$ cat src/rtl/cdb_pkg.sv
// Shared CDB definitions: default bus geometry and functional-unit index names,
// common to the broadcaster, status table and reservation stations.
package cdb_pkg;

  localparam int CDB_NUM_FU = 4;
  localparam int CDB_TAG_W  = 6;
  localparam int CDB_DATA_W = 32;

  typedef enum logic [1:0] {
    FU_ALU0 = 2'd0,
    FU_ALU1 = 2'd1,
    FU_MUL  = 2'd2,
    FU_LSU  = 2'd3
  } fu_id_e;

endpackage

$ cat src/rtl/cdb_broadcaster_if.sv
// Functional-unit result ports and CDB broadcast bus. The broadcaster uses the
// slave view; the functional units / consumers side uses the master view.
interface cdb_broadcaster_if
  import cdb_pkg::*;
#(
  parameter int NUM_FU = CDB_NUM_FU,
  parameter int TAG_W  = CDB_TAG_W,
  parameter int DATA_W = CDB_DATA_W
);
  localparam int IDX_W = (NUM_FU > 1) ? $clog2(NUM_FU) : 1;

  logic [NUM_FU-1:0]        fu_valid;
  logic [NUM_FU*TAG_W-1:0]  fu_tag;
  logic [NUM_FU*DATA_W-1:0] fu_data;
  logic [NUM_FU-1:0]        fu_ready;
  logic                     cdb_valid;
  logic [TAG_W-1:0]         cdb_tag;
  logic [DATA_W-1:0]        cdb_data;
  logic [IDX_W-1:0]         cdb_src;

  modport master (
    output fu_valid, fu_tag, fu_data,
    input  fu_ready, cdb_valid, cdb_tag, cdb_data, cdb_src
  );

  modport slave (
    input  fu_valid, fu_tag, fu_data,
    output fu_ready, cdb_valid, cdb_tag, cdb_data, cdb_src
  );

endinterface

$ cat src/rtl/cdb_broadcaster_arbiter.sv
// Combinational round-robin arbiter: grants the first requester at or after
// ptr, wrapping modulo N. Also reused by the issue logic.
module rr_arbiter #(
  parameter int N = 4,
  localparam int IW = (N > 1) ? $clog2(N) : 1
) (
  input  logic [N-1:0]  req,
  input  logic [IW-1:0] ptr,
  output logic [N-1:0]  grant,
  output logic [IW-1:0] grant_idx,
  output logic          any
);

  always_comb begin
    int j;
    grant     = '0;
    grant_idx = '0;
    any       = 1'b0;
    j         = 0;
    for (int k = 0; k < N; k++) begin
      j = int'(ptr) + k;
      if (j >= N) j = j - N;
      if (!any && req[IW'(j)]) begin
        any              = 1'b1;
        grant[IW'(j)]    = 1'b1;
        grant_idx        = IW'(j);
      end
    end
  end

endmodule

$ cat src/rtl/cdb_broadcaster.sv
// CDB transmit side: one holding register per functional unit, round-robin
// selection among occupied entries, one registered broadcast per cycle.
module cdb_broadcaster
  import cdb_pkg::*;
#(
  parameter int NUM_FU = CDB_NUM_FU,
  parameter int TAG_W  = CDB_TAG_W,
  parameter int DATA_W = CDB_DATA_W
) (
  input  logic clk,
  input  logic rst,
  input  logic flush,
  cdb_broadcaster_if.slave bus
);

  localparam int IDX_W = (NUM_FU > 1) ? $clog2(NUM_FU) : 1;

  logic [NUM_FU-1:0] occ_p0;
  logic [NUM_FU-1:0] grant;
  logic [NUM_FU-1:0] ready;
  logic [NUM_FU-1:0] accept;
  logic [TAG_W-1:0]  hold_tag_p0  [NUM_FU];
  logic [DATA_W-1:0] hold_data_p0 [NUM_FU];
  logic [IDX_W-1:0]  rr_ptr;
  logic [IDX_W-1:0]  grant_idx;
  logic [IDX_W-1:0]  ptr_next;
  logic              any;

  logic              vld_p1;
  logic [TAG_W-1:0]  tag_p1;
  logic [DATA_W-1:0] data_p1;
  logic [IDX_W-1:0]  src_p1;

  rr_arbiter #(.N(NUM_FU)) u_arb (
    .req       (occ_p0),
    .ptr       (rr_ptr),
    .grant     (grant),
    .grant_idx (grant_idx),
    .any       (any)
  );

  // A granted entry drains at this edge, so it may be refilled in the same cycle.
  assign ready    = {NUM_FU{~rst & ~flush}} & (~occ_p0 | grant);
  assign accept   = bus.fu_valid & ready;
  assign ptr_next = (grant_idx == IDX_W'(NUM_FU - 1)) ? '0 : grant_idx + 1'b1;

  // Stage p0: holding registers
  always_ff @(posedge clk or posedge rst) begin
    if (rst) begin
      occ_p0 <= '0;
    end else if (flush) begin
      occ_p0 <= '0;
    end else begin
      occ_p0 <= (occ_p0 & ~grant) | accept;
    end
  end

  always_ff @(posedge clk) begin
    for (int i = 0; i < NUM_FU; i++) begin
      if (accept[i]) begin
        hold_tag_p0[i]  <= bus.fu_tag[i*TAG_W +: TAG_W];
        hold_data_p0[i] <= bus.fu_data[i*DATA_W +: DATA_W];
      end
    end
  end

  // Stage p1: registered broadcast; payload holds when nothing is granted
  always_ff @(posedge clk or posedge rst) begin
    if (rst) begin
      vld_p1  <= 1'b0;
      tag_p1  <= '0;
      data_p1 <= '0;
      src_p1  <= '0;
      rr_ptr  <= '0;
    end else if (flush) begin
      vld_p1  <= 1'b0;
    end else begin
      vld_p1 <= any;
      if (any) begin
        tag_p1  <= hold_tag_p0[grant_idx];
        data_p1 <= hold_data_p0[grant_idx];
        src_p1  <= grant_idx;
        rr_ptr  <= ptr_next;
      end
    end
  end

  assign bus.fu_ready  = ready;
  assign bus.cdb_valid = vld_p1;
  assign bus.cdb_tag   = tag_p1;
  assign bus.cdb_data  = data_p1;
  assign bus.cdb_src   = src_p1;

endmodule

$ cat src/flat_wrapper.sv
// flat-port wrapper written by rule: the top's interface ports become plain ports
module cdb_broadcaster_flat import cdb_pkg::*;
#(
  parameter int NUM_FU = CDB_NUM_FU,
  parameter int TAG_W  = CDB_TAG_W,
  parameter int DATA_W = CDB_DATA_W
)
  (clk, rst, flush, bus_fu_valid, bus_fu_tag, bus_fu_data, bus_fu_ready, bus_cdb_valid, bus_cdb_tag, bus_cdb_data, bus_cdb_src);
  cdb_broadcaster_if #(.NUM_FU(NUM_FU), .TAG_W(TAG_W), .DATA_W(DATA_W)) bus_i ();
  input  logic clk;
  input  logic rst;
  input  logic flush;
  input wire logic [$bits(bus_i.fu_valid)-1:0] bus_fu_valid;
  input wire logic [$bits(bus_i.fu_tag)-1:0] bus_fu_tag;
  input wire logic [$bits(bus_i.fu_data)-1:0] bus_fu_data;
  output wire logic [$bits(bus_i.fu_ready)-1:0] bus_fu_ready;
  output wire logic [$bits(bus_i.cdb_valid)-1:0] bus_cdb_valid;
  output wire logic [$bits(bus_i.cdb_tag)-1:0] bus_cdb_tag;
  output wire logic [$bits(bus_i.cdb_data)-1:0] bus_cdb_data;
  output wire logic [$bits(bus_i.cdb_src)-1:0] bus_cdb_src;
  assign bus_i.fu_valid = bus_fu_valid;
  assign bus_i.fu_tag = bus_fu_tag;
  assign bus_i.fu_data = bus_fu_data;
  assign bus_fu_ready = bus_i.fu_ready;
  assign bus_cdb_valid = bus_i.cdb_valid;
  assign bus_cdb_tag = bus_i.cdb_tag;
  assign bus_cdb_data = bus_i.cdb_data;
  assign bus_cdb_src = bus_i.cdb_src;
  cdb_broadcaster #(.NUM_FU(NUM_FU), .TAG_W(TAG_W), .DATA_W(DATA_W)) u_core (.clk(clk), .rst(rst), .flush(flush), .bus(bus_i));
endmodule
$ cat config.mk
export PLATFORM = ihp-sg13g2
export DESIGN_NAME = cdb_broadcaster_flat
export DESIGN_NICKNAME = d
export VERILOG_FILES = /design/src/rtl/cdb_pkg.sv /design/src/rtl/cdb_broadcaster_if.sv /design/src/rtl/cdb_broadcaster_arbiter.sv /design/src/rtl/cdb_broadcaster.sv /design/src/flat_wrapper.sv
export SDC_FILE = /design/constraint.sdc
export NUM_CORES = 1
export LEC_CHECK = 0
export ABC_AREA = 1
export ABC_CLOCK_PERIOD_IN_PS = 1800
export BUFFER_PORTS_ARGS = -buffer_cell sg13g2_buf_2
export CORE_UTILIZATION = 50
export DETAILED_ROUTE_END_ITERATION = 6
export PLACE_DENSITY_LB_ADDON = 0.08
export SLEW_MARGIN = 25
export SYNTH_ARGS = -nofsm -noshare
export SYNTH_HDL_FRONTEND = slang
export SYNTH_SLANG_ARGS = --single-unit
$ cat constraint.sdc
create_clock -name clk -period 1.8 [get_ports clk]
set_input_delay 0.09 -clock clk [delete_from_list [all_inputs] [get_ports clk]]
set_output_delay 0.09 -clock clk [all_outputs]
set_load 0.05 [all_outputs]
==> results of run 1 <==
metal layers:
layer	global-route usage	vias to the layer above	share of wire
Metal5	0	-	0
Metal3	0.1905	129	0.48
Metal4	0.0006960	0	0.022
Metal2	0.2562	4028	0.49
Metal1	-	4882	-
cell usage after synthesis:
library cell,count
nor3_1,2
nand2_1,364
xnor2_1,1
nor2_1,47
nand4_1,39
nand2_2,17
and2_1,1
inv_4,2
dfrbpq_1,199
a21o_1,3
mux2_1,38
nor3_2,1
nor2b_1,1
buf_2,12
nor2b_2,1
nand3_1,105
xor2_1,1
buf_16,2
nor2_2,6
nand2b_1,8
a21oi_1,46
inv_1,100
tiehi,1
buf_4,22
buf_1,33
buf_8,9
o21ai_1,62
power by group through the flow:
stage | Sequential [mW] | Clock (mW) | Combinational, mW
finish | 7.78 | 4.01 | 4.62
global route | 7.86 | 4.23 | 5.10
CTS | 7.77 | 4.05 | 4.50
detailed placement | 7.81 | 0 | 4.25
global placement | 7.80 | 0 | 4.18
floorplan | 8.23 | 0 | 2.60
kinds of logic (layout without fill, tap and decap cells):
logic type                count (synthesis)  in the layout  synth area share
xor gates and xnor gates                  2              2          0.001633
muxes                                    38             38           0.03878
and+or+nand+nor                         592            592            0.2671
DFF                                     199            199            0.5484
buffers and inverters                   180            665           0.08645
AOI/OAI and AO/OA                       111            111           0.05726
other                                     1            152         0.0004082
repair_timing:
| action | CTS | global route |
|---|---|---|
| endpoints found under the setup margin | 2 | 65 |
| setup buffers | 2 | 9 |
| pin swaps | 1 | 7 |
| resized for setup | 10 | 22 |
| hold buffers | 155 | 0 |
| endpoints found under the hold margin | 156 | 0 |
worst max-delay path: cells and delay by family, from the launching register on:
family                 cells  cell delay [ns]
XOR/XNOR                   1             0.13
AND/OR/NAND/NOR            5             0.43
buffers and inverters      5             0.45
AO/OA/AOI/OAI              1             0.07
flip-flops                 1             0.22
worst min path at each step:
stage	slack, ns	endpoint	cells after the start	from
final	0.07	u_core.hold_tag_p0[2][2]	3	bus_fu_valid[2]
after global routing	0.06	u_core.hold_tag_p0[2][2]	3	bus_fu_valid[2]
after CTS	0.05	u_core.hold_tag_p0[2][2]	3	bus_fu_valid[2]
after detailed placement	0.27	u_core.hold_data_p0[0][6]	3	bus_fu_data[6]
after global placement	0.27	u_core.hold_tag_p0[2][0]	3	bus_fu_tag[12]
after floorplan	0.20	u_core.hold_data_p0[0][0]	2	bus_fu_data[0]
flip-flops by register name, summed over array words and instances (netlist names):
name / cells
u_core.occ_p0: 4
u_core.hold_data_p0: 128
u_core.rr_ptr: 2
u_core.hold_tag_p0: 24
u_core.bus.cdb_src: 2
u_core.bus.cdb_data: 32
u_core.bus.cdb_tag: 6
u_core.bus.cdb_valid: 1
layout make-up:
cell class	instances	area [sq um]	area share
Clock buffer	49	1504	0.05989
Clock inverter	7	38.10	0.001517
Inverter	102	566.1	0.02254
Multi-Input combinational cell	743	6519	0.2596
Sequential cell	199	9754	0.3884
Tie cell	152	1103	0.04392
Timing Repair Buffer	507	5630	0.2242
per-stage QoR:
step	hold WS (ns)	cell area, sq um	power, mW	setup TNS [ns]	utilization
2_1_floorplan	0.1987	18870	10.84	0	-
3_3_place_gp	0.2650	20850	11.98	0	0.5981
3_5_place_dp	0.2667	20850	12.07	0	0.5981
4_1_cts	0.04707	24980	16.32	-0.003622	0.7168
5_1_grt	0.06271	25110	17.19	-0.6575	0.7206
6_report	0.07297	25110	16.41	0	0.7206
==> metrics.txt, run 1 <==
most common cell after layout, fill and taps aside nand2_1; worst setup path startpoint u_core.rr_ptr[0]; DRT antenna net count 0; Mapped Avg Cell Area 15.83 sq um; core area 34850 sq um; Pint 11.80 mW; CTS Sinks 199; Synth area leader dfrbpq_1; commonest non-fill, non-tap cells in the layout 358 x nand2_1, 221 x buf_2, 196 x dfrbpq_1, 155 x dlygate4sd3_1, 152 x tiehi; Final Wtd Congestion 0.5459; RR Endpoint u_core.bus.cdb_data[19]; Cells after DPL 1538; Worst-Margin Slew 0.2914 ns; flop-to-flop setup slack 0.07 ns; Cells after Synth 1123; Via density 5.139; RSZ-0062 raised after global routing true; Crit Path Category reg2out; post-synthesis cell type count 27; Net Sw Frac 0.2811; vias 9039; Worst Setup Slack, final 0.02545 ns; TritonCTS clock tree built; Area contributors post-synth dfrbpq_1 55%, nand2_1 15%, nand3_1 5.4%, mux2_1 3.9%, o21ai_1 3.2%; dpl ws 0.03121 ns; # diodes 0; Comb pwr share 0.281; die width 223.6 um; WP data required 1.71 ns; CP arrival 1.68 ns; filler instances 1588; Final Hold Fails 0; Clock transition at path regs 0.03 ns; Clock Power Share 0.245; DR WL Metal3 20530 um; total track usage 0.1103; WL Metal4 934 um; slowest stage cell on the critical path dfrbpq_2; worst-path fanout max 8; worst hold path class in2reg; vias in the first global route 9594; min Tclk post-route 1.775 ns; layout net count 1913; worst-skew pair later-pin latency 0.37 ns; fin cells 1759; clock skew 0.007429 ns; Lkg Pwr 810.5 nW; Initial Util 0.5101; die area 49980 sq um; CTS Buf Count 49; worst r2r src u_core.rr_ptr[0]; Slowest Stage Delay on Critical Path 0.22 ns; Metal2 wire length 20880 um; Max Fclk 0.5635 GHz; CTS root buffer buf_8; DR iter-0 viols 316; CP dominant cell by count buf_8; CP endpoint kind output port; PortBufs 203; DRC 0; final wirelength 42340 um; share of the synthesized area in the top cell type 0.5484; Switch Pwr 4.612 mW; ratio of cells with drive above 1 in the final layout 0.1819; Mapped Area 17780 sq um; PwrDens 653.3 nW/um^2; max-fanout violation count 1; Detailed Routing Iterations Pass 1 4; area added between synthesis and finish 41.27%; Yosys reg bits 199; yosys synthesis warning count 1; H-Tree Depth 5; Ports 204; # rows 49; worst r2r path cells 14; critical path cell sequence buf_8 -> xnor2_1 -> nand2_2 -> nand2_2 -> nor2_2 -> inv_1 -> a21oi_2 -> nor3_2 -> nor2b_2 -> buf_8 -> buf_4 -> buf_8; die height 223.6 um; first-pass GRT wire length 64240 um; Longest Clk Path Bufs 3; Final Setup Violations 0; failing checks fanout limit; largest net degree at the start of global routing 17; status complete, but fails checks; initial antenna violation count 0; Slew Limit Headroom 0.8838; Flop pwr share 0.474; GRT overflow 0; Wirelength per Cell 24.07 um; Max Slew Vio Count 0; Worst VDD drop 20600 uV; CP startpoint kind flip-flop; dpl hpwl 31180 um; worst setup path endpoint bus_fu_ready[0]; Max-cap violations 0; tap cell count 0; Seq/Total Area, Yosys 0.5484; fin crit share 0.9859
Power figures use the tool's default switching activity.
==> run 2: changes to the inputs <==
--- a/config.mk
+++ b/config.mk
@@ -6,11 +6,12 @@
 export NUM_CORES = 1
 export LEC_CHECK = 0
 export ABC_AREA = 1
-export ABC_CLOCK_PERIOD_IN_PS = 1800
-export BUFFER_PORTS_ARGS = -buffer_cell sg13g2_buf_2
+export ABC_CLOCK_PERIOD_IN_PS = 2100
+export BUFFER_PORTS_ARGS = -buffer_cell sg13g2_buf_4
 export CORE_UTILIZATION = 50
 export DETAILED_ROUTE_END_ITERATION = 6
 export PLACE_DENSITY_LB_ADDON = 0.08
+export SKIP_CTS_REPAIR_TIMING = 1
 export SLEW_MARGIN = 25
 export SYNTH_ARGS = -nofsm -noshare
 export SYNTH_HDL_FRONTEND = slang
==> constraint.sdc (replaced) <==
create_clock -name clk -period 2.1 [get_ports clk]
set_input_delay 0.105 -clock clk [delete_from_list [all_inputs] [get_ports clk]]
set_output_delay 0.105 -clock clk [all_outputs]
set_load 0.05 [all_outputs]
==> run 2 against run 1 <==
Effect of this change:
- register-to-register slack better by 0.14 ns
- critical path type unchanged
- clock power is 14% lower
- cell count is 1.1% lower
- total power is 14% lower
- clock skew is 0.0013 ns lower
- largest cell class unchanged
- setup slack better by 0.14 ns
- the flow still finishes with violations (fanout limit)
==> metrics.txt, run 2 (synthesis gave the netlist of run 1 again) <==
Ports 204; dpl hpwl 31030 um; DRT antenna net count 0; worst hold stages 4; max FFs per register 128; H-Tree Depth 5; TritonCTS clock tree built; hold_sp rst; RR Endpoint u_core.hold_data_p0[0][7]; Crit Path Category reg2out; die height 223.6 um; worst-skew pair later-pin latency 0.37 ns; Lkg Pwr 794.4 nW; vias in the first global route 9037; DRC 0; # rows 49; Max-cap violations 0; first-pass GRT wire length 58370 um; Clock transition at path regs 0.03 ns; Initial Util 0.5101; total track usage 0.1009; critical path cell sequence inv_4 -> buf_1 -> nand2_1 -> nand2_2 -> nor2_2 -> nand2_1 -> nor2_2 -> inv_1 -> a21oi_1 -> nor3_2 -> nor2b_2 -> buf_1 -> buf_2 -> buf_4; Max Slew Vio Count 0; CTS root buffer buf_8; fin cells 1739; flop-to-flop setup slack 0.21 ns; Multi-input gate area 6485 sq um; core area 34850 sq um; Detailed Routing Iterations Pass 1 4; Final Hold Fails 0; min Tclk post-route 1.937 ns; dpl ws 0.2463 ns; Reg area 9749 sq um; CP arrival 1.83 ns; largest reg by FF count u_core.hold_data_p0; Longest Clk Path Bufs 3; die width 223.6 um; Worst VDD drop 18780 uV; area added between synthesis and finish 46.01%; tap cell count 0; Final Setup Violations 0; PortBufs 203; WP data required 2.00 ns; clock skew 0.006167 ns; WL Metal4 770 um; worst-path fanout max 7; Slowest Stage Delay on Critical Path 0.24 ns; total power 14.17 mW; Cells after DPL 1525; max-fanout violation count 1; die area 49980 sq um; Metal2 wire length 20760 um; worst r2r path cells 17; most common cell after layout, fill and taps aside nand2_1; DR WL Metal3 20300 um; initial antenna violation count 0; largest net degree at the start of global routing 17; Max Fclk 0.5164 GHz; # diodes 0; Slew Limit Headroom 0.8349; worst r2r src u_core.rr_ptr[0]; Worst Setup Slack, final 0.1634 ns; PwrDens 545.8 nW/um^2; DR iter-0 viols 364; worst hold path class in2reg; GRT overflow 0; layout net count 1893; Final Wtd Congestion 0.5458; ratio of cells with drive above 1 in the final layout 0.1696; Via density 5.176; CP startpoint kind flip-flop; vias 9001; filler instances 1470; Worst-Margin Slew 0.4140 ns; Worst Hold End u_core.hold_data_p0[1][26]; fin crit share 0.9222; slowest stage cell on the critical path dfrbpq_1; failing checks fanout limit; CTS Buf Count 49; CP endpoint kind output port; status complete, but fails checks; commonest non-fill, non-tap cells in the layout 364 x nand2_1, 205 x buf_4, 199 x dfrbpq_1, 155 x dlygate4sd3_1, 152 x tiehi; Wirelength per Cell 24.05 um; final wirelength 41830 um; CTS Sinks 199; setup_tns 0 ns
run 2: metrics by stage:
| stage | hold slack (ns) | utilization | area, sq um |
|---|---|---|---|
| 4_1_cts | -0.1254 | 0.6710 | 23390 |
| 6_report | 0.06465 | 0.7448 | 25960 |
| 5_1_grt | 0.06626 | 0.7448 | 25960 |
| 3_5_place_dp | 0.2791 | 0.6268 | 21840 |
| 2_1_floorplan | 0.2137 | - | 18870 |
| 3_3_place_gp | 0.2749 | 0.6268 | 21840 |
run 2: critical path, delay by kind of cell, from the launching register on:
family / cells / cell delay [ns]
AOI/OAI and AO/OA: 1 / 0.08
and+or+nand+nor: 7 / 0.53
DFF: 1 / 0.24
buffers and inverters: 6 / 0.61
run 2: layout make-up:
class,count,share of cell area
inverter,102,0.02181
timing repair buffer,487,0.2509
multi-input combinational,743,0.2498
tie,152,0.04250
clock inverter,7,0.001468
clock buffer,49,0.05795
sequential,199,0.3756
run 2: how the worst max path moves through the flow:
stage | start | end | slack, ns | cells after the start
2_1_floorplan | flush | u_core.hold_data_p0[3][22] | 0.52 | 6
5_1_grt | u_core.rr_ptr[0] | bus_fu_ready[0] | -0.003 | 14
6_report | u_core.rr_ptr[0] | bus_fu_ready[0] | 0.16 | 14
3_3_place_gp | u_core.rr_ptr[0] | u_core.hold_data_p0[0][7] | 0.32 | 16
4_1_cts | u_core.rr_ptr[0] | bus_fu_ready[1] | -0.02 | 13
3_5_place_dp | u_core.rr_ptr[0] | u_core.hold_data_p0[0][7] | 0.25 | 16
run 2: power breakdown:
| group | internal, mW | switching (mW) | total, mW |
|---|---|---|---|
| registers | 6.32 | 0.326 | 6.64 |
| clock network | 2.27 | 1.17 | 3.44 |
| logic | 1.63 | 2.46 | 4.08 |
run 2: layer usage:
layer / vias to the layer above / part of all wire / track usage
Metal1: 4837 / - / -
Metal2: 4015 / 0.50 / 0.2169
Metal3: 147 / 0.49 / 0.1878
Metal4: 2 / 0.018 / 0.0006090
Metal5: - / 0.000024 / 0
==> run 3: changes to the inputs <==
--- a/config.mk
+++ b/config.mk
@@ -9,6 +9,7 @@
 export ABC_CLOCK_PERIOD_IN_PS = 2100
 export BUFFER_PORTS_ARGS = -buffer_cell sg13g2_buf_4
 export CORE_UTILIZATION = 50
+export CTS_BUF_LIST = sg13g2_buf_16
 export DETAILED_ROUTE_END_ITERATION = 6
 export PLACE_DENSITY_LB_ADDON = 0.08
 export SKIP_CTS_REPAIR_TIMING = 1
==> run 3 against run 2 <==
Effect of this change:
- the flow finishes with violations (hold timing, fanout limit)
- cell area about the same
- non-clock buffer count is 45 lower
- flip-flop and latch count stayed put
- via count fell by 2.8%
- largest power group unchanged
==> metrics.txt, run 3 (synthesis gave the netlist of run 1 again) <==
die area 49980 sq um; core area 34850 sq um; min Tclk post-route 1.950 ns; layout net count 1848; WL Metal4 781 um; DRT antenna net count 0; ratio of cells with drive above 1 in the final layout 0.1730; Wirelength per Cell 24.09 um; Max-cap violations 0; Ports 204; # diodes 0; Final Setup Violations 0; worst-path fanout max 8; die width 223.6 um; CP arrival 1.84 ns; RSZ-0062 raised after global routing false; WP data required 2.00 ns; placed cell area 21840 sq um; fin crit share 0.9285; initial antenna violation count 0; CP endpoint kind output port; H-Tree Depth 5; Reg area 9749 sq um; Pint 11.29 mW; DR WL Metal3 20030 um; setup_tns 0 ns; largest net degree at the start of global routing 17; PwrDens 594.4 nW/um^2; Clock transition at path regs 0.02 ns; Max Fclk 0.5128 GHz; vias 8752; status complete, but fails checks; Net Sw Frac 0.2675; total track usage 0.1017; area added between synthesis and finish 45.94%; Final Hold Fails 1; Worst VDD drop 37870 uV; CP startpoint kind flip-flop; CTS root buffer buf_16; Longest Clk Path Bufs 3; max-fanout violation count 1; filler instances 1474; Flop pwr share 0.432; largest reg by FF count u_core.hold_data_p0; Hold Slack -0.0006599 ns; CTS Sinks 199; worst hold path class in2reg; Design Area, Final 25940 sq um; DR iter-0 viols 306; commonest non-fill, non-tap cells in the layout 364 x nand2_1, 203 x buf_4, 199 x dfrbpq_1, 152 x tiehi, 113 x buf_1; Max Slew Vio Count 0; Crit Path Category reg2out; CTS Buf Count 49; Final Wtd Congestion 0.5458; most common cell after layout, fill and taps aside nand2_1; Switch Pwr 4.125 mW; Detailed Routing Iterations Pass 1 4; vias in the first global route 9061; final wirelength 40800 um; Clock Power Share 0.308; die height 223.6 um; tap cell count 0; max FFs per register 128; Worst-Margin Slew 0.4212 ns; failing checks hold timing, fanout limit; Lkg Pwr 799.8 nW; worst-skew pair later-pin latency 0.29 ns; # rows 49; clock skew 0.004438 ns; TritonCTS clock tree built; Initial Util 0.5101; dpl hpwl 31030 um; Slew Limit Headroom 0.8320; DRC 0; Metal2 wire length 19990 um; Finished Core Util 0.7444; Via density 5.166; GRT overflow 0; Multi-input gate area 6485 sq um; Comb pwr share 0.261; PortBufs 203; first-pass GRT wire length 58830 um
[run 3: cell types whose count changed in the layout (fill, tap and decap cells not counted), sizes merged]
cell	previous run	this run
buf	381	379
dlygate4sd3	155	112
[run 3: worst max-delay path: stages (launching register included)]
cell and delay, ns:
dfrbpq_1 0.24, inv_4 0.06, buf_1 0.11, nand2_1 0.06
nand2_2 0.06, nor2_2 0.10, nand2_1 0.08, nor2_2 0.10
nand3_1 0.11, nand4_1 0.09, buf_1 0.12, buf_2 0.15
and2_1 0.13, buf_4 0.14
[run 3: final cells by class]
type,instances,share of cell area
flip-flops and latches,199,0.3758
clock inverters,7,0.001469
repair buffers,442,0.2228
multi-input cells,743,0.2499
inverters,102,0.02182
clock buffers,49,0.08567
tie cells,152,0.04252
[run 3: power by group through the flow]
| stage | combinational, mW | sequential [mW] | clock [mW] |
|---|---|---|---|
| after floorplan | 2.23 | 7.06 | 0 |
| after global placement | 3.79 | 6.67 | 0 |
| after detailed placement | 3.85 | 6.68 | 0 |
| after CTS | 3.88 | 6.66 | 4.77 |
| after global routing | 4.42 | 6.72 | 4.93 |
| final | 4.02 | 6.65 | 4.75 |
[run 3: final timing paths]
path | from | to | slack (ns) | depth (start not counted)
worst max-delay path | u_core.rr_ptr[0] | bus_fu_ready[1] | 0.15 | 13
worst min-delay path | bus_fu_data[24] | u_core.hold_data_p0[0][24] | -0.0007 | 3
worst max register to register | u_core.rr_ptr[0] | u_core.hold_data_p0[0][7] | 0.23 | 17
worst min register to register | u_core.hold_data_p0[1][25] | u_core.hold_data_p0[1][25] | 0.28 | 2
max in group asynchronous | rst | u_core.bus.cdb_data[9] | 1.36 | 4
min in group asynchronous | rst | u_core.occ_p0[0] | 0.19 | 2
[run 3: per-layer routing]
metal | GRT usage | up-vias | part of all wire
Metal1 | - | 4755 | -
Metal2 | 0.2198 | 3877 | 0.49
Metal3 | 0.1885 | 120 | 0.49
Metal4 | 0.0005220 | 0 | 0.019
Metal5 | 0 | - | 0
[run 3: per-stage QoR]
stage	power [mW]	setup slack, ns	instances
floorplan	9.288	0.5180	1274
global placement	10.46	0.3210	1525
detailed placement	10.54	0.2463	1525
CTS	15.31	0.06049	1581
global route	16.08	0.02450	1694
finish	15.42	0.1500	1694
